--- src/rtl/i2c_init_sequencer_if.sv ---
// AXI write-channel bundle between the init sequencer (master) and the I2C controller window (slave).
// Only the AW, W and B channels are carried; the sequencer never reads.
interface i2c_init_sequencer_if;
  logic [3:0]  MASTER_WR_ADDR_ID;
  logic [31:0] MASTER_WR_ADDR;
  logic [7:0]  MASTER_WR_ADDR_LEN;
  logic [1:0]  MASTER_WR_ADDR_BURST;
  logic        MASTER_WR_ADDR_VALID;
  logic        MASTER_WR_ADDR_READY;
  logic [31:0] MASTER_WR_DATA;
  logic [3:0]  MASTER_WR_STRB;
  logic        MASTER_WR_DATA_LAST;
  logic        MASTER_WR_DATA_VALID;
  logic        MASTER_WR_DATA_READY;
  logic [3:0]  MASTER_WR_BACK_ID;
  logic [1:0]  MASTER_WR_BACK_RESP;
  logic        MASTER_WR_BACK_VALID;
  logic        MASTER_WR_BACK_READY;

  modport master (
    output MASTER_WR_ADDR_ID, MASTER_WR_ADDR, MASTER_WR_ADDR_LEN, MASTER_WR_ADDR_BURST,
    output MASTER_WR_ADDR_VALID,
    input  MASTER_WR_ADDR_READY,
    output MASTER_WR_DATA, MASTER_WR_STRB, MASTER_WR_DATA_LAST, MASTER_WR_DATA_VALID,
    input  MASTER_WR_DATA_READY,
    input  MASTER_WR_BACK_ID, MASTER_WR_BACK_RESP, MASTER_WR_BACK_VALID,
    output MASTER_WR_BACK_READY
  );

  modport slave (
    input  MASTER_WR_ADDR_ID, MASTER_WR_ADDR, MASTER_WR_ADDR_LEN, MASTER_WR_ADDR_BURST,
    input  MASTER_WR_ADDR_VALID,
    output MASTER_WR_ADDR_READY,
    input  MASTER_WR_DATA, MASTER_WR_STRB, MASTER_WR_DATA_LAST, MASTER_WR_DATA_VALID,
    output MASTER_WR_DATA_READY,
    output MASTER_WR_BACK_ID, MASTER_WR_BACK_RESP, MASTER_WR_BACK_VALID,
    input  MASTER_WR_BACK_READY
  );
endinterface

--- src/rtl/i2c_init_sequencer.sv ---
// Walks a register-init table and issues one single-beat AXI write per entry, with retries and a post-write gap.
// One outstanding write at a time; AW, W and B each wait indefinitely on the slave's ready/valid.
module i2c_init_sequencer #(
  parameter logic [31:0] OFFSET_ADDR = 32'h0000_0000,
  parameter int          TABLE_DEPTH = 64,
  parameter int          MAX_RETRY   = 3,
  parameter logic [31:0] GAP_CYCLES  = 32'd250000
) (
  input  logic                         clk,
  input  logic                         rstn,
  input  logic                         start,
  output logic                         busy,
  output logic                         done,
  output logic                         error,
  output logic [7:0]                   fail_index,
  output logic [7:0]                   tbl_addr,
  input  logic [31:0]                  tbl_data,
  i2c_init_sequencer_if.master         axi
);

  localparam int RW = (MAX_RETRY < 1) ? 1 : $clog2(MAX_RETRY + 1);

  typedef enum logic [2:0] {IDLE, FETCH, CHECK, AW, W, B, GAP, FIN} state_t;

  state_t      state_q, state_d;
  logic [31:0] entry_q, entry_d;
  logic [8:0]  index_q, index_d;
  logic [RW-1:0] retry_q, retry_d;
  logic [31:0] gap_q, gap_d;
  logic        error_q, error_d;
  logic [7:0]  fail_q, fail_d;

  always_ff @(posedge clk or negedge rstn) begin
    if (!rstn) begin
      state_q <= IDLE;
      entry_q <= '0;
      index_q <= '0;
      retry_q <= '0;
      gap_q   <= '0;
      error_q <= 1'b0;
      fail_q  <= '0;
    end else begin
      state_q <= state_d;
      entry_q <= entry_d;
      index_q <= index_d;
      retry_q <= retry_d;
      gap_q   <= gap_d;
      error_q <= error_d;
      fail_q  <= fail_d;
    end
  end

  always_comb begin
    state_d = state_q;
    entry_d = entry_q;
    index_d = index_q;
    retry_d = retry_q;
    gap_d   = gap_q;
    error_d = error_q;
    fail_d  = fail_q;
    case (state_q)
      IDLE: begin
        if (start) begin
          index_d = '0;
          retry_d = '0;
          error_d = 1'b0;
          fail_d  = '0;
          state_d = FETCH;
        end
      end
      FETCH: state_d = CHECK;
      CHECK: begin
        entry_d = tbl_data;
        if (tbl_data == 32'hFFFF_FFFF || index_q == 9'(TABLE_DEPTH)) state_d = FIN;
        else state_d = AW;
      end
      AW: if (axi.MASTER_WR_ADDR_READY) state_d = W;
      W:  if (axi.MASTER_WR_DATA_READY) state_d = B;
      B: begin
        if (axi.MASTER_WR_BACK_VALID) begin
          if (axi.MASTER_WR_BACK_RESP == 2'b00) begin
            retry_d = '0;
            gap_d   = GAP_CYCLES;
            state_d = GAP;
          end else if (retry_q < RW'(MAX_RETRY)) begin
            retry_d = retry_q + RW'(1);
            state_d = AW;
          end else begin
            // Give up on this entry but keep walking; only the first failure is recorded.
            if (!error_q) fail_d = index_q[7:0];
            error_d = 1'b1;
            retry_d = '0;
            gap_d   = '0;
            state_d = GAP;
          end
        end
      end
      GAP: begin
        if (gap_q == '0) begin
          index_d = index_q + 9'd1;
          state_d = FETCH;
        end else begin
          gap_d = gap_q - 32'd1;
        end
      end
      FIN:     state_d = IDLE;
      default: state_d = IDLE;
    endcase
  end

  // All outputs decode straight from state so reset clears them without waiting for a clock.
  assign busy       = (state_q != IDLE) && (state_q != FIN);
  assign done       = (state_q == FIN);
  assign error      = error_q;
  assign fail_index = fail_q;
  assign tbl_addr   = (state_q == FETCH) ? index_q[7:0] : 8'h00;

  assign axi.MASTER_WR_ADDR_ID    = 4'h0;
  assign axi.MASTER_WR_ADDR_LEN   = 8'h00;
  assign axi.MASTER_WR_ADDR_VALID = (state_q == AW);
  assign axi.MASTER_WR_ADDR_BURST = (state_q == AW) ? 2'b01 : 2'b00;
  assign axi.MASTER_WR_ADDR       = (state_q == AW) ? (OFFSET_ADDR + {8'h00, entry_q[31:8]}) : 32'h0;

  assign axi.MASTER_WR_DATA_VALID = (state_q == W);
  assign axi.MASTER_WR_DATA       = (state_q == W) ? {24'h0, entry_q[7:0]} : 32'h0;
  assign axi.MASTER_WR_STRB       = (state_q == W) ? 4'b0001 : 4'b0000;
  assign axi.MASTER_WR_DATA_LAST  = (state_q == W);

  assign axi.MASTER_WR_BACK_READY = (state_q == B);

  logic unused_bid;
  assign unused_bid = ^axi.MASTER_WR_BACK_ID;

endmodule
--- src/flat_wrapper.sv ---
// flat-port wrapper written by rule: the top's interface ports become plain ports
module i2c_init_sequencer_flat 
#(
  parameter logic [31:0] OFFSET_ADDR = 32'h0000_0000,
  parameter int          TABLE_DEPTH = 64,
  parameter int          MAX_RETRY   = 3,
  parameter logic [31:0] GAP_CYCLES  = 32'd250000
)
  (clk, rstn, start, busy, done, error, fail_index, tbl_addr, tbl_data, axi_MASTER_WR_ADDR_ID, axi_MASTER_WR_ADDR, axi_MASTER_WR_ADDR_LEN, axi_MASTER_WR_ADDR_BURST, axi_MASTER_WR_ADDR_VALID, axi_MASTER_WR_ADDR_READY, axi_MASTER_WR_DATA, axi_MASTER_WR_STRB, axi_MASTER_WR_DATA_LAST, axi_MASTER_WR_DATA_VALID, axi_MASTER_WR_DATA_READY, axi_MASTER_WR_BACK_ID, axi_MASTER_WR_BACK_RESP, axi_MASTER_WR_BACK_VALID, axi_MASTER_WR_BACK_READY);
  i2c_init_sequencer_if axi_i ();
  input  logic clk;
  input  logic rstn;
  input  logic start;
  output logic busy;
  output logic done;
  output logic error;
  output logic [7:0] fail_index;
  output logic [7:0] tbl_addr;
  input  logic [31:0] tbl_data;
  output wire logic [$bits(axi_i.MASTER_WR_ADDR_ID)-1:0] axi_MASTER_WR_ADDR_ID;
  output wire logic [$bits(axi_i.MASTER_WR_ADDR)-1:0] axi_MASTER_WR_ADDR;
  output wire logic [$bits(axi_i.MASTER_WR_ADDR_LEN)-1:0] axi_MASTER_WR_ADDR_LEN;
  output wire logic [$bits(axi_i.MASTER_WR_ADDR_BURST)-1:0] axi_MASTER_WR_ADDR_BURST;
  output wire logic [$bits(axi_i.MASTER_WR_ADDR_VALID)-1:0] axi_MASTER_WR_ADDR_VALID;
  input wire logic [$bits(axi_i.MASTER_WR_ADDR_READY)-1:0] axi_MASTER_WR_ADDR_READY;
  output wire logic [$bits(axi_i.MASTER_WR_DATA)-1:0] axi_MASTER_WR_DATA;
  output wire logic [$bits(axi_i.MASTER_WR_STRB)-1:0] axi_MASTER_WR_STRB;
  output wire logic [$bits(axi_i.MASTER_WR_DATA_LAST)-1:0] axi_MASTER_WR_DATA_LAST;
  output wire logic [$bits(axi_i.MASTER_WR_DATA_VALID)-1:0] axi_MASTER_WR_DATA_VALID;
  input wire logic [$bits(axi_i.MASTER_WR_DATA_READY)-1:0] axi_MASTER_WR_DATA_READY;
  input wire logic [$bits(axi_i.MASTER_WR_BACK_ID)-1:0] axi_MASTER_WR_BACK_ID;
  input wire logic [$bits(axi_i.MASTER_WR_BACK_RESP)-1:0] axi_MASTER_WR_BACK_RESP;
  input wire logic [$bits(axi_i.MASTER_WR_BACK_VALID)-1:0] axi_MASTER_WR_BACK_VALID;
  output wire logic [$bits(axi_i.MASTER_WR_BACK_READY)-1:0] axi_MASTER_WR_BACK_READY;
  assign axi_MASTER_WR_ADDR_ID = axi_i.MASTER_WR_ADDR_ID;
  assign axi_MASTER_WR_ADDR = axi_i.MASTER_WR_ADDR;
  assign axi_MASTER_WR_ADDR_LEN = axi_i.MASTER_WR_ADDR_LEN;
  assign axi_MASTER_WR_ADDR_BURST = axi_i.MASTER_WR_ADDR_BURST;
  assign axi_MASTER_WR_ADDR_VALID = axi_i.MASTER_WR_ADDR_VALID;
  assign axi_i.MASTER_WR_ADDR_READY = axi_MASTER_WR_ADDR_READY;
  assign axi_MASTER_WR_DATA = axi_i.MASTER_WR_DATA;
  assign axi_MASTER_WR_STRB = axi_i.MASTER_WR_STRB;
  assign axi_MASTER_WR_DATA_LAST = axi_i.MASTER_WR_DATA_LAST;
  assign axi_MASTER_WR_DATA_VALID = axi_i.MASTER_WR_DATA_VALID;
  assign axi_i.MASTER_WR_DATA_READY = axi_MASTER_WR_DATA_READY;
  assign axi_i.MASTER_WR_BACK_ID = axi_MASTER_WR_BACK_ID;
  assign axi_i.MASTER_WR_BACK_RESP = axi_MASTER_WR_BACK_RESP;
  assign axi_i.MASTER_WR_BACK_VALID = axi_MASTER_WR_BACK_VALID;
  assign axi_MASTER_WR_BACK_READY = axi_i.MASTER_WR_BACK_READY;
  i2c_init_sequencer #(.OFFSET_ADDR(OFFSET_ADDR), .TABLE_DEPTH(TABLE_DEPTH), .MAX_RETRY(MAX_RETRY), .GAP_CYCLES(GAP_CYCLES)) u_core (.clk(clk), .rstn(rstn), .start(start), .busy(busy), .done(done), .error(error), .fail_index(fail_index), .tbl_addr(tbl_addr), .tbl_data(tbl_data), .axi(axi_i));
endmodule
--- config.mk ---
export PLATFORM = asap7
export DESIGN_NAME = i2c_init_sequencer_flat
export DESIGN_NICKNAME = d
export VERILOG_FILES = /design/src/rtl/i2c_init_sequencer_if.sv /design/src/rtl/i2c_init_sequencer.sv /design/src/flat_wrapper.sv
export SDC_FILE = /design/constraint.sdc
export NUM_CORES = 1
export LEC_CHECK = 0
export BUFFER_PORTS_ARGS = -buffer_cell BUFx2_ASAP7_75t_R
export CAP_MARGIN = 5
export CORE_MARGIN = 1.2
export CORE_UTILIZATION = 55
export CORNER = BC
export CTS_CLUSTER_DIAMETER = 10
export DETAILED_ROUTE_END_ITERATION = 12
export PLACE_DENSITY = 0.94
export SLEW_MARGIN = 20
export SYNTH_ARGS = -nofsm -noshare
export SYNTH_HDL_FRONTEND = slang
export SYNTH_SLANG_ARGS = --single-unit
--- constraint.sdc ---
# times in ps, capacitances in fF
create_clock -name clk -period 310 [get_ports clk]
set_clock_uncertainty 5 [all_clocks]
set_input_delay 31 -clock clk [delete_from_list [all_inputs] [get_ports clk]]
set_output_delay 31 -clock clk [all_outputs]
set_load 1 [all_outputs]
--- asap7_excerpts/config.mk ---
# Some lines of asap7/config.mk
# A value set with ?= is a default, which the design's own settings replace.
export DONT_USE_CELLS          = *x1p*_ASAP7* *xp*_ASAP7*
export DONT_USE_CELLS          += SDF* ICG*
export PLACE_DENSITY ?= 0.60
export MIN_ROUTING_LAYER       ?= M2
export MIN_CLK_ROUTING_LAYER   ?= M4
export MAX_ROUTING_LAYER       ?= M7
--- asap7_excerpts/tech.lef ---
# Some lines of asap7/lef/asap7_tech_1x_201209.lef
LAYER M1
  TYPE ROUTING ;
  DIRECTION VERTICAL ;
  PITCH 0.036 ;
  WIDTH 0.018 ;
END M1
LAYER M2
  TYPE ROUTING ;
  DIRECTION HORIZONTAL ;
  WIDTH 0.018 ;
  PITCH 0.045 0.036 ;
END M2
LAYER M3
  TYPE ROUTING ;
  DIRECTION VERTICAL ;
  PITCH 0.036 ;
  WIDTH 0.018 ;
END M3
LAYER M4
  TYPE ROUTING ;
  DIRECTION HORIZONTAL ;
  PITCH 0.048 ;
  WIDTH 0.024 ;
END M4
LAYER M5
  TYPE ROUTING ;
  DIRECTION VERTICAL ;
  PITCH 0.048 ;
  WIDTH 0.024 ;
END M5
LAYER M6
  TYPE ROUTING ;
  DIRECTION HORIZONTAL ;
  PITCH 0.064 ;
  WIDTH 0.032 ;
END M6
LAYER M7
  TYPE ROUTING ;
  DIRECTION VERTICAL ;
  PITCH 0.064 ;
  WIDTH 0.032 ;
  TYPE ROUTING ;
  DIRECTION VERTICAL ;
END M7
# Some lines of asap7/lef/asap7sc7p5t_28_R_1x_220121a.lef
SITE asap7sc7p5t
  CLASS CORE ;
  SIZE 0.054 BY 0.270 ;
END asap7sc7p5t
--- asap7_excerpts/setRC.tcl ---
# Some lines of asap7/setRC.tcl
# Resistance in kohm and capacitance in fF, per um of wire. Final timing uses extracted values instead.
set_layer_rc -layer M2 -resistance 4.62311E-02 -capacitance 1.84542E-01
set_layer_rc -layer M3 -resistance 3.63251E-02 -capacitance 1.53955E-01
set_layer_rc -layer M4 -resistance 2.03083E-02 -capacitance 1.89434E-01
set_layer_rc -layer M5 -resistance 1.93005E-02 -capacitance 1.71593E-01
set_layer_rc -layer M6 -resistance 1.18619E-02 -capacitance 1.76146E-01
set_layer_rc -layer M7 -resistance 1.25311E-02 -capacitance 1.47030E-01
set_wire_rc -signal -resistance 3.23151E-02 -capacitance 1.73323E-01
set_wire_rc -clock -resistance 5.13971E-02 -capacitance 1.44549E-01
--- asap7_excerpts/cells.lib ---
/* An excerpt, not the whole library; the values are those that the flow read. Cells: for some kinds
   of gate, the type with the most instances after synthesis of run 1. It also covers part of the
   worst setup path after synthesis of run 1. Delay tables are given for some arcs of that path, cut
   to the rows and columns near its slews and loads. All files have the units and conditions of the
   first. Everything else is left out. */
/* asap7/lib/NLDM/asap7sc7p5t_AO_RVT_FF_nldm_211120.lib.gz */
library (asap7sc7p5t_AO_RVT_FF_nldm_211120) {
  delay_model : table_lookup;
  capacitive_load_unit (1,ff);
  leakage_power_unit : "1pW";
  time_unit : "1ps";
  voltage_unit : "1V";
  input_threshold_pct_fall : 50;
  input_threshold_pct_rise : 50;
  nom_temperature : 0;
  nom_voltage : 0.77;
  output_threshold_pct_fall : 50;
  output_threshold_pct_rise : 50;
  slew_lower_threshold_pct_fall : 10;
  slew_lower_threshold_pct_rise : 10;
  slew_upper_threshold_pct_fall : 90;
  slew_upper_threshold_pct_rise : 90;
  operating_conditions (PVT_0P77V_0C) {
    process : 1;
    temperature : 0;
    voltage : 0.77;
  }
  lu_table_template (delay_template_7x7_x1) {
    variable_1 : input_net_transition;
    variable_2 : total_output_net_capacitance;
  }
  cell (AO21x1_ASAP7_75t_R) {
    area : 0.08748;
    leakage_power () {
      value : 82.0151;
    }
    pin (Y) {
      direction : output;
      function : "(A1 * A2) + (B)";
    }
    pin (A1) {
      direction : input;
      capacitance : 0.620008;
      rise_capacitance : 0.620008;
      fall_capacitance : 0.611597;
    }
    pin (A2) {
      direction : input;
      capacitance : 0.634173;
      rise_capacitance : 0.634173;
      fall_capacitance : 0.634001;
    }
    pin (B) {
      direction : input;
      capacitance : 0.634463;
      rise_capacitance : 0.626818;
      fall_capacitance : 0.634463;
    }
  }
  cell (AO21x2_ASAP7_75t_R) {
    area : 0.10206;
    pin (Y) {
      direction : output;
      function : "(A1 * A2) + (B)";
      timing () {
        related_pin : "A1";
        timing_sense : positive_unate;
        timing_type : combinational;
        cell_rise (delay_template_7x7_x1) {
          index_1 ("5, 10, 20, 40");
          index_2 ("1.44, 2.88, 5.76");
          values ( \
            "14.9808, 17.5119, 21.8727", \
            "15.9073, 18.4379, 22.793", \
            "17.6515, 20.1772, 24.5338", \
            "20.2086, 22.7785, 27.224" \
          );
        }
      }
    }
    pin (A1) {
      direction : input;
      capacitance : 0.619635;
      rise_capacitance : 0.619635;
      fall_capacitance : 0.612907;
    }
    pin (A2) {
      direction : input;
      capacitance : 0.635558;
      rise_capacitance : 0.635482;
      fall_capacitance : 0.635558;
    }
    pin (B) {
      direction : input;
      capacitance : 0.635811;
      rise_capacitance : 0.628616;
      fall_capacitance : 0.635811;
    }
  }
}
/* asap7/lib/NLDM/asap7sc7p5t_INVBUF_RVT_FF_nldm_220122.lib.gz */
library (asap7sc7p5t_INVBUF_RVT_FF_nldm_211120) {
  lu_table_template (delay_template_7x7_x1) {
    variable_1 : input_net_transition;
    variable_2 : total_output_net_capacitance;
  }
  cell (BUFx3_ASAP7_75t_R) {
    area : 0.08748;
    pin (Y) {
      direction : output;
      function : "A";
      timing () {
        related_pin : "A";
        timing_sense : positive_unate;
        timing_type : combinational;
        cell_rise (delay_template_7x7_x1) {
          index_1 ("10, 20, 40");
          index_2 ("5.76, 11.52");
          values ( \
            "17.6644, 22.9715", \
            "20.3944, 25.6585", \
            "24.0605, 29.4169" \
          );
        }
      }
    }
    pin (A) {
      direction : input;
      capacitance : 0.693513;
      rise_capacitance : 0.693366;
      fall_capacitance : 0.693513;
    }
  }
}
/* asap7/lib/NLDM/asap7sc7p5t_SIMPLE_RVT_FF_nldm_211120.lib.gz */
library (asap7sc7p5t_SIMPLE_RVT_FF_nldm_250407) {
  lu_table_template (delay_template_7x7) {
    variable_1 : input_net_transition;
    variable_2 : total_output_net_capacitance;
  }
  cell (AND5x1_ASAP7_75t_R) {
    area : 0.11664;
    pin (Y) {
      direction : output;
      function : "(A * B * C * D * E)";
      timing () {
        related_pin : "D";
        timing_sense : positive_unate;
        timing_type : combinational;
        cell_rise (delay_template_7x7) {
          index_1 ("20, 40, 80");
          index_2 ("5.76, 11.52");
          values ( \
            "45.0067, 60.9195", \
            "47.126, 63.0928", \
            "50.1902, 66.3245" \
          );
        }
      }
    }
    pin (A) {
      direction : input;
      capacitance : 0.565781;
      rise_capacitance : 0.563914;
      fall_capacitance : 0.565781;
    }
    pin (B) {
      direction : input;
      capacitance : 0.521039;
      rise_capacitance : 0.521039;
      fall_capacitance : 0.510908;
    }
    pin (C) {
      direction : input;
      capacitance : 0.519626;
      rise_capacitance : 0.519626;
      fall_capacitance : 0.508592;
    }
    pin (D) {
      direction : input;
      capacitance : 0.519304;
      rise_capacitance : 0.519304;
      fall_capacitance : 0.507665;
    }
    pin (E) {
      direction : input;
      capacitance : 0.560405;
      rise_capacitance : 0.560405;
      fall_capacitance : 0.547897;
    }
  }
  cell (NOR2x1_ASAP7_75t_R) {
    area : 0.08748;
    cell_leakage_power : 45.8729;
    leakage_power () {
      value : 45.8729;
    }
    pin (Y) {
      direction : output;
      function : "(!A * !B)";
    }
    pin (A) {
      direction : input;
      capacitance : 1.08944;
      rise_capacitance : 1.05275;
      fall_capacitance : 1.08944;
    }
    pin (B) {
      direction : input;
      capacitance : 1.10419;
      rise_capacitance : 1.10419;
      fall_capacitance : 1.10223;
    }
  }
}
/* asap7/lib/NLDM/asap7sc7p5t_SEQ_RVT_FF_nldm_220123.lib */
library (asap7sc7p5t_SEQ_RVT_FF_nldm_220123) {
  lu_table_template (delay_template_7x7) {
    variable_1 : input_net_transition;
    variable_2 : total_output_net_capacitance;
  }
  cell (DFFASRHQNx1_ASAP7_75t_R) {
    area : 0.37908;
    leakage_power () {
      value : 190.671;
    }
    pin (QN) {
      direction : output;
      function : "IQN";
      timing () {
        related_pin : "CLK";
        timing_sense : non_unate;
        timing_type : rising_edge;
        cell_rise (delay_template_7x7) {
          index_1 ("5, 10, 20");
          index_2 ("2.88, 5.76");
          values ( \
            "46.3054, 55.9834", \
            "47.8334, 57.5094", \
            "50.5411, 60.2201" \
          );
        }
      }
    }
    pin (CLK) {
      direction : input;
      capacitance : 0.503152;
      rise_capacitance : 0.503152;
      fall_capacitance : 0.502958;
    }
    pin (D) {
      direction : input;
      capacitance : 0.623429;
      rise_capacitance : 0.623429;
      fall_capacitance : 0.620511;
    }
    pin (RESETN) {
      direction : input;
      capacitance : 0.802909;
      rise_capacitance : 0.802909;
      fall_capacitance : 0.800303;
    }
    pin (SETN) {
      direction : input;
      capacitance : 1.16446;
      rise_capacitance : 1.16211;
      fall_capacitance : 1.16446;
    }
    ff (IQN,IQNN) {
      clear : "!SETN";
      clocked_on : "CLK";
      next_state : "!D";
      preset : "!RESETN";
    }
  }
}
**After elaboration in Yosys (flattened, before gate mapping)**

Index checks and enable logic that the tools add are counted.

- Add/subtract/negate cells: 3
- Magnitude comparators: 1
- Equality and inequality tests: 20
- Multiplexer cells: 38
- Reductions and logical operators: 15

Operators by type and width:

| cell | number |
|---|---|
| $mux W32 | 4 |
| $pmux W32 S2 | 1 |
| $mux W8 | 7 |
| $eq A32 B32 Y1 const B | 1 |
| $logic_not A32 Y1 | 1 |
| $sub A32 B1 Y32 const B | 1 |
| $mux W24 | 1 |
| $mux W3 | 8 |
| $pmux W3 S8 | 1 |
| $mux W9 | 2 |
| $pmux W9 S2 | 1 |
| $pmux W8 S2 | 1 |
| $eq A3 B3 Y1 const B | 4 |
| $ne A2 B2 Y1 const B | 6 |
| $reduce_and A5 Y1 | 2 |
| $add A9 B1 Y9 const B | 1 |
| $eq A9 B7 Y1 const B | 1 |
| $mux W2 | 4 |
| $eq A3 B2 Y1 const B | 2 |
| $mux W1 | 6 |
| $ne A2 B1 Y1 const B | 3 |
| $reduce_and A3 Y1 | 2 |
| $reduce_and A6 Y1 | 1 |
| $reduce_bool A2 Y1 | 3 |
| 13 further kinds | 13 |

- Bits in registers: 87
- Input bits: 44
- Output and inout port bits: 105
- Logic and storage cells: 84

**Depth between registers and ports, before layout**

Gate-level depths: netlist of run 1.

- Depth after elaboration: 5
- Mapped depth: 9
- Depth with buffers taken out: 7

**Worst setup path before layout of run 1**

Ideal clock, no wire load.

- Path kind: flip-flop to flip-flop
- Start point: register u_core.gap_q[6]
- End point: register u_core.state_q[0]
- Setup time: 14.7 ps
- Data arrival time: 213.0 ps
- Data required time: 290.3 ps
- Path slack: 77.3 ps
- Cell stages (with the launch flop): 9
- Path buffers: 2
- Period minus slack after synthesis: 232.7 ps
- Cell sequence: DFFASRHQNx1 -> AND5x1 -> AND4x1 -> BUFx3 -> AO21x2 -> AND2x2 -> BUFx6f -> AO21x1 -> OA21x2

- Cells in the longest elaborated chain, start to end: 3

RTL lines:

| what | line | RTL |
|---|---|---|
| from (decl) | i2c_init_sequencer.sv:29 | `logic [31:0] gap_q, gap_d;` |
| from (signal assigned) | i2c_init_sequencer.sv:47 | `gap_q <= gap_d;` |
| $logic_not A32 Y1 | i2c_init_sequencer.sv:99 | `if (gap_q == '0) begin` |
| $ne A2 B1 Y1 (no source line) | n/a |  |
| $reduce_and A5 Y1 (no source line) | n/a |  |
| to (signal assigned) | i2c_init_sequencer.sv:43 | `state_q <= state_d;` |
| to (decl) | i2c_init_sequencer.sv:25 | `state_t state_q, state_d;` |

No other way between the ends.
A chain may end at the register's enable or synchronous reset.

**Worst setup path after layout of run 1**

- Start point: register u_core.state_q[0]
- End point: output port axi_MASTER_WR_DATA_VALID

- Cells in the longest elaborated chain, start to end: 1

RTL lines:

| what | line | RTL |
|---|---|---|
| $eq A3 B3 Y1 | i2c_init_sequencer.sv:124 | `assign axi.MASTER_WR_DATA_VALID = (state_q == W);` |
| to (decl) | flat_wrapper.sv:29 | `output wire logic [$bits(axi_i.MASTER_WR_DATA_VALID)-1:0] axi_MASTER_WR_DATA_VALID;` |

No other way between the ends.

**Cells and area after synthesis of run 1, for the excerpt's cell types**

Instances and area:

| cell type | number | area of all instances (µm²) |
|---|---|---|
| DFFASRHQNx1 | 87 | 32.980 |
| NOR2x1 | 84 | 7.348 |
| AO21x1 | 78 | 6.823 |
| AND5x1 | 10 | 1.166 |
| BUFx3 | 5 | 0.437 |
| AO21x2 | 1 | 0.102 |
| types not in the excerpt (29) | 308 | 27.746 |
| total | 573 | 76.603 |

**Slew, load and delay along the worst setup path after synthesis of run 1**

Ideal clock, no wire load.

- Path kind: flip-flop to flip-flop
- Clock arrival at the launching flip-flop: 0.0 ps

Arcs:

| cell type | pins | transitions | input transition (ps) | load capacitance (fF) | arc delay (ps) |
|---|---|---|---|---|---|
| DFFASRHQNx1 | CLK->QN | rise->rise | 0.0 | 4.97 | 51.8 |
| AND5x1 | D->Y | rise->rise | 39.3 | 0.63 | 32.8 |
| AND4x1 | D->Y | rise->rise | 12.2 | 0.69 | 22.3 |
| BUFx3 | A->Y | rise->rise | 10.3 | 5.89 | 17.9 |
| AO21x2 | A1->Y | rise->rise | 14.9 | 4.93 | 22.4 |
| AND2x2 | A->Y | rise->rise | 18.7 | 2.67 | 19.3 |
| BUFx6f | A->Y | rise->rise | 12.3 | 11.08 | 17.7 |
| AO21x1 | A1->Y | rise->rise | 14.5 | 0.64 | 13.6 |
| OA21x2 | B->Y | rise->rise | 7.5 | 0.62 | 15.2 |

- Data arrival time: 213.0 ps
- Data required time: 290.3 ps
- Path slack: 77.3 ps

==> reports/results.ini, run 1 <==
[worst_setup_path]
r2r_slack_ps=36
path_class=register to primary output
cp.required_ps=274
crit_fanout=11
end_kind=primary output
reg2reg_depth=6
cpMaxStageDelayCell=DFFASRHQNx1
cp.arrival_ps=246
r2r-start=u_core.state_q[0]
cp_num_buf_inv=3
worst_setup_path_start_kind=register
timing.rr.end=u_core.gap_q[21]
cp_cell_sequence=INVx1 -> OR3x1 -> INVx1 -> BUFx2
timing.critical_path.max_delay_family=buffers and inverters
critical_path.most_common_cell=INVx1
max_stage_delay_ps=63

[synthesis]
synth_most_common_cell=DFFASRHQNx1
synth-seq-cells=87
synth_top_area_share_pct=43.1
synth_warnings=1
syn_area_um2=76.6
seq_area_frac_synth_pct=43.1
synth_area_leader_cell=DFFASRHQNx1
synth_top_cells_by_area=DFFASRHQNx1, NOR2x1, AO21x1
synth_common_cells=DFFASRHQNx1, NOR2x1, AO21x1, BUFx2, INVx1
synth_ff_type=DFFASRHQNx1
async_flop_share_pct=100
avgSynthCellArea_um2=0.134
yosysUniqueCellTypes=35
netlist_instances=573

[power]
ir_worst_vdd_v=0.00781
p_leak_uw=0.0418
powerDensity_mw_per_mm2=21900

[outcome]
failed_checks=hold timing
status=complete, but fails checks

[global_routing]
grt_pass1_vias=5622
grt_max_degree=88
grt.overflow.total=0
grt_pass1_wl_um=2650
grtUsageTotal_pct=10.1

[timing]
finalSetupTns_ps=0
post-route-period-util_pct=90.9
setup_violations=0
fmax_ghz=3.55
worstMarginPinSlew_ps=165
holdWs_ps=-3.60
drv_slew=0
rsz0062_at_grt=false
hold_viol=3
slew-limit-headroom_pct=48.6
post-route-min-period_ps=282

[clock_network]
cts_made_buffers=9
cts_resized=0
htree_num_levels=3
clock_latency_ps=49
cts.clk_slew.worst_paths_ps=20
cts_root_buffer=BUFx4
cts_max_path_buffers=2
cts.sinks=87
cts_tree=built

[route]
vias_per_cell=7.03
num_vias=6070
wl_um=1700
ant_nets=0
drcViolationCount=0
wl_per_cell_um=1.97
drtPass1Iterations=4
first_iter_violations=211

[floorplanning]
ios=149
fp.dieW_um=14.2
initial_core_util_pct=56.3
dieArea_um2=202
rows=43
core_area_um2=136
die_h_um=14.2

[final_layout]
n_antenna_cell=0
num-nets-final=817
syn_to_final_growth_pct=18.4
drive_gt1_share_pct=26.9
num-fill-cells=605
design_area_um2=90.7

[placed_design]
dpl_cell_area_um2=86.2
gp_congestion=0.569
io_buffer_count=96
dp.final_hpwl_um=1180

[worst_hold_path]
hold_path.class=input pin to async pin

[job]
drv_cap=0

==> logic make-up after synthesis <==
logic type,count (synthesis),share of synthesized area (%)
AND/OR/NAND/NOR,200,24.1
flip-flops,87,43.1
other,2,0.114
buffers and inverters,125,10.9
AO/OA/AOI/OAI,159,21.8
==> timing repair <==
action | 4_1_cts | 5_1_grt
setup buffers | 0 | 0
endpoints found under the hold margin | 32 | 9
hold buffers | 32 | 6
==> sequential cells by signal, summed over array words and instances, names as in the netlist <==
register	flops
u_core.state_q	3
u_core.retry_q	2
u_core.entry_q	32
u_core.index_q	9
u_core.fail_index	8
u_core.error	1
u_core.gap_q	32
==> worst max path at each step <==
| stage | depth (start not counted) | startpoint | slack, ps | endpoint |
|---|---|---|---|---|
| floorplan | 8 | u_core.gap_q[6] | 77 | u_core.state_q[0] |
| global placement | 7 | u_core.state_q[1] | 51 | u_core.gap_q[12] |
| detailed placement | 7 | u_core.state_q[1] | 47 | u_core.gap_q[12] |
| CTS | 4 | u_core.state_q[0] | 31 | axi_MASTER_WR_DATA_VALID |
| global route | 4 | u_core.state_q[0] | 20 | axi_MASTER_WR_DATA_LAST |
| finish | 4 | u_core.state_q[0] | 28 | axi_MASTER_WR_DATA_VALID |
==> routing by layer <==
layer / GRT usage, % / wire length [um] / up-vias
M7: 0 / 0 / -
M6: 0 / 0 / 0
M5: 3.95 / 111 / 0
M4: 2.60 / 229 / 127
M3: 21.1 / 867 / 550
M2: 22.0 / 494 / 3212
M1: - / - / 2181
==> area by class of cell <==
type / count / area, um2 / area share [%]
clock inverter: 2 / 0.160 / 0.177
multi-input combinational: 359 / 35.2 / 38.8
clock buffer: 13 / 1.57 / 1.74
inverter: 40 / 1.81 / 1.99
timing repair buffer: 141 / 10.6 / 11.6
sequential: 87 / 33.0 / 36.4
tie: 135 / 5.90 / 6.51
tap: 86 / 2.51 / 2.77
==> through the flow <==
step	power, uW	utilization, %	instances	hold WS [ps]	setup WS [ps]
after floorplan	1600	-	706	9.10	77.3
after global placement	1670	63.3	810	31.4	51.0
after detailed placement	1700	63.3	810	32.7	47.4
after CTS	1970	66.3	857	0.524	31.0
after global routing	2050	66.6	863	0.436	20.3
final	1990	66.6	863	-3.60	28.2
==> worst reg2reg max path, stage by stage, from the launching register on <==
cell and delay, ps:
DFFASRHQNx1 64, INVx1 34, AO211x2 37, OA21x2 24, NAND2x2 29, OA211x2 58
AOI21x1 10
==> where the power goes <==
group / total [uW] / internal, uW / switching, uW / leakage [uW]
Combinational: 994 / 449 / 544 / 0.0310
Clock: 270 / 128 / 143 / 0.00138
Sequential: 725 / 546 / 179 / 0.00940
Total: 1990 / 1120 / 866 / 0.0418
==> cells in the final DEF, fill, tap and decap left out, types with 2 or more instances in the layout <==
master,count
TIELOx1,48
BUFx3,4
NOR2x1,84
BUFx2,135
AND4x1,31
AO22x1,2
TIEHIx1,87
BUFx6f,3
BUFx8,2
OAI21x1,16
INVx1,38
OR4x1,2
AND5x1,10
NAND2x1,18
DFFASRHQNx1,87
OA21x2,19
OAI22x1,14
OR3x1,12
OR2x2,4
BUFx4,9
AO21x1,78
AOI22x1,2
AOI21x1,15
OA211x2,7
AND3x1,19
AND3x2,2
AO32x1,2
INVx4,2
AND2x2,15
No activity file was read; power rests on OpenSTA's default activity.
==> run 2: changes to the inputs <==
--- a/config.mk
+++ b/config.mk
@@ -12,7 +12,8 @@
 export CORNER = BC
 export CTS_CLUSTER_DIAMETER = 10
 export DETAILED_ROUTE_END_ITERATION = 12
-export PLACE_DENSITY = 0.94
+export MAX_ROUTING_LAYER = M5
+export PLACE_DENSITY = 0.83
 export SLEW_MARGIN = 20
 export SYNTH_ARGS = -nofsm -noshare
 export SYNTH_HDL_FRONTEND = slang
==> run 2 against run 1 <==
- total power up 1.3%
- flip-flop and latch count unchanged
- die area unchanged
- critical path depth up 1
- largest cell class unchanged
- highest routed layer unchanged
- via count down 4.1%
- utilization up 0.29 points
- count of clock-buffer cells in the layout unchanged
- the flow now finishes without violations
- combinational power about the same
- clock power up 7.8%
- global-route usage up 2.6 points
- sequential share of layout area down 0.16 points
- cell count up 0.23%
==> reports/results.ini, run 2 (synthesis results as in run 1) <==
[timing]
fmax_ghz=3.48
worstMarginPinSlew_ps=132
slew-limit-headroom_pct=58.7
setup_violations=0
post-route-min-period_ps=287
rsz0062_at_grt=false
post-route-period-util_pct=92.7
finalSetupTns_ps=0
holdWs_ps=1.43
hold_viol=0
drv_slew=0

[floorplanning]
rows=43
ios=149
die_h_um=14.2
initial_core_util_pct=56.3
dieArea_um2=202
core_area_um2=136
fp.dieW_um=14.2

[outcome]
status=finished, final reports clean

[route]
drcViolationCount=0
first_iter_violations=179
vias_per_cell=6.73
wl_um=1630
wl_per_cell_um=1.88
ant_nets=0
num_vias=5822
drtPass1Iterations=4

[clock_network]
cts_root_buffer=BUFx4
postCtsSetupBuffers=0
cts_resized=0
cts_tree=built
clock_latency_ps=49
cts.clk_slew.worst_paths_ps=19
cts.sinks=87
htree_num_levels=3
cts_made_buffers=9
cts_max_path_buffers=2

[placed_design]
place_inst=813
dp.final_hpwl_um=1180
io_buffer_count=96
gp_congestion=0.622

[global_routing]
grt_pass1_vias=5516
grtUsageTotal_pct=12.7
grt.overflow.total=0
grt_max_degree=67
grt_pass1_wl_um=2560

[final_layout]
syn_to_final_growth_pct=18.9
num-nets-final=818
finalNonFillerCells=865
n_antenna_cell=0
drive_gt1_share_pct=27.1
most-common-layout-cells=BUFx2, DFFASRHQNx1, TIEHIx1
top_regs=u_core.entry_q (32), u_core.gap_q (32), u_core.index_q (9)
layout_commonest_cell=BUFx2
num-fill-cells=690
post-route-util_pct=66.9

[worst_hold_path]
hold_path.class=input pin to register
min_from=tbl_data[10]

[worst_setup_path]
crit_fanout=18
cp.arrival_ps=251
startpoint=u_core.state_q[2]
path_class=register to primary output
worst_setup_path_start_kind=register
cp.required_ps=274
end_kind=primary output
r2r-start=u_core.gap_q[11]

[power]
p_leak_uw=0.0423
powerDensity_mw_per_mm2=22100
ir_worst_vdd_v=0.00859

[job]
drv_cap=0

## run 2: changes by cell type in the layout (fill, tap and decap cells not counted), sizes merged
cell  before  now
INV       42   43
BUF      154  155
## run 2: final cells by class
type	instances	area, um2	share of cell area (%)
multi-input combinational	359	35.2	38.6
sequential	87	33.0	36.2
timing repair buffer	142	10.7	11.8
tie	135	5.90	6.48
tap	86	2.51	2.75
inverter	40	1.81	1.99
clock buffer	13	1.68	1.84
clock inverter	3	0.277	0.304
## run 2: power by group
part           internal (uW)  leakage (uW)  switching, uW  total, uW
Combinational            463        0.0313            556       1020
Sequential               546       0.00940            159        704
Clock                    141       0.00158            150        291
## run 2: routing by layer
metal / global-route usage [%] / wire length, um / vias to the layer above
M2: 21.0 / 547 / 3093
M1: - / - / 2184
M3: 20.1 / 795 / 434
M4: 2.32 / 177 / 111
M6: - / 0 / 0
M7: - / 0 / -
M5: 4.41 / 105 / 0
## run 2: worst max-delay path, cell delays in order (launching register included)
cell and delay [ps]:
DFFASRHQNx1 62, INVx1 20, OR3x1 51, BUFx6f 32
INVx1 14, BUFx2 16
## run 2: final timing paths
path	depth (start not counted)	to	slack, ps
worst max-delay path	5	axi_MASTER_WR_ADDR_BURST[0]	23
worst min-delay path	3	u_core.entry_q[10]	1
worst max register to register	6	u_core.gap_q[21]	37
worst min register to register	1	u_core.gap_q[31]	32
max in group asynchronous	3	u_core.entry_q[26]	215
min in group asynchronous	2	u_core.fail_index[1]	3
## run 2: stage by stage
step	setup WS, ps	cell area (um2)	total power, uW
global route	13.0	91.1	2080
floorplan	77.3	82.4	1600
CTS	25.8	90.8	2010
finish	22.6	91.1	2010
detailed placement	44.9	86.5	1710
global placement	48.6	86.5	1690
## run 2: repair_timing
action / 4_1_cts / 5_1_grt
endpoints found under the setup margin: 0 / 0
hold buffers: 33 / 3
hold endpoints to repair: 42 / 3
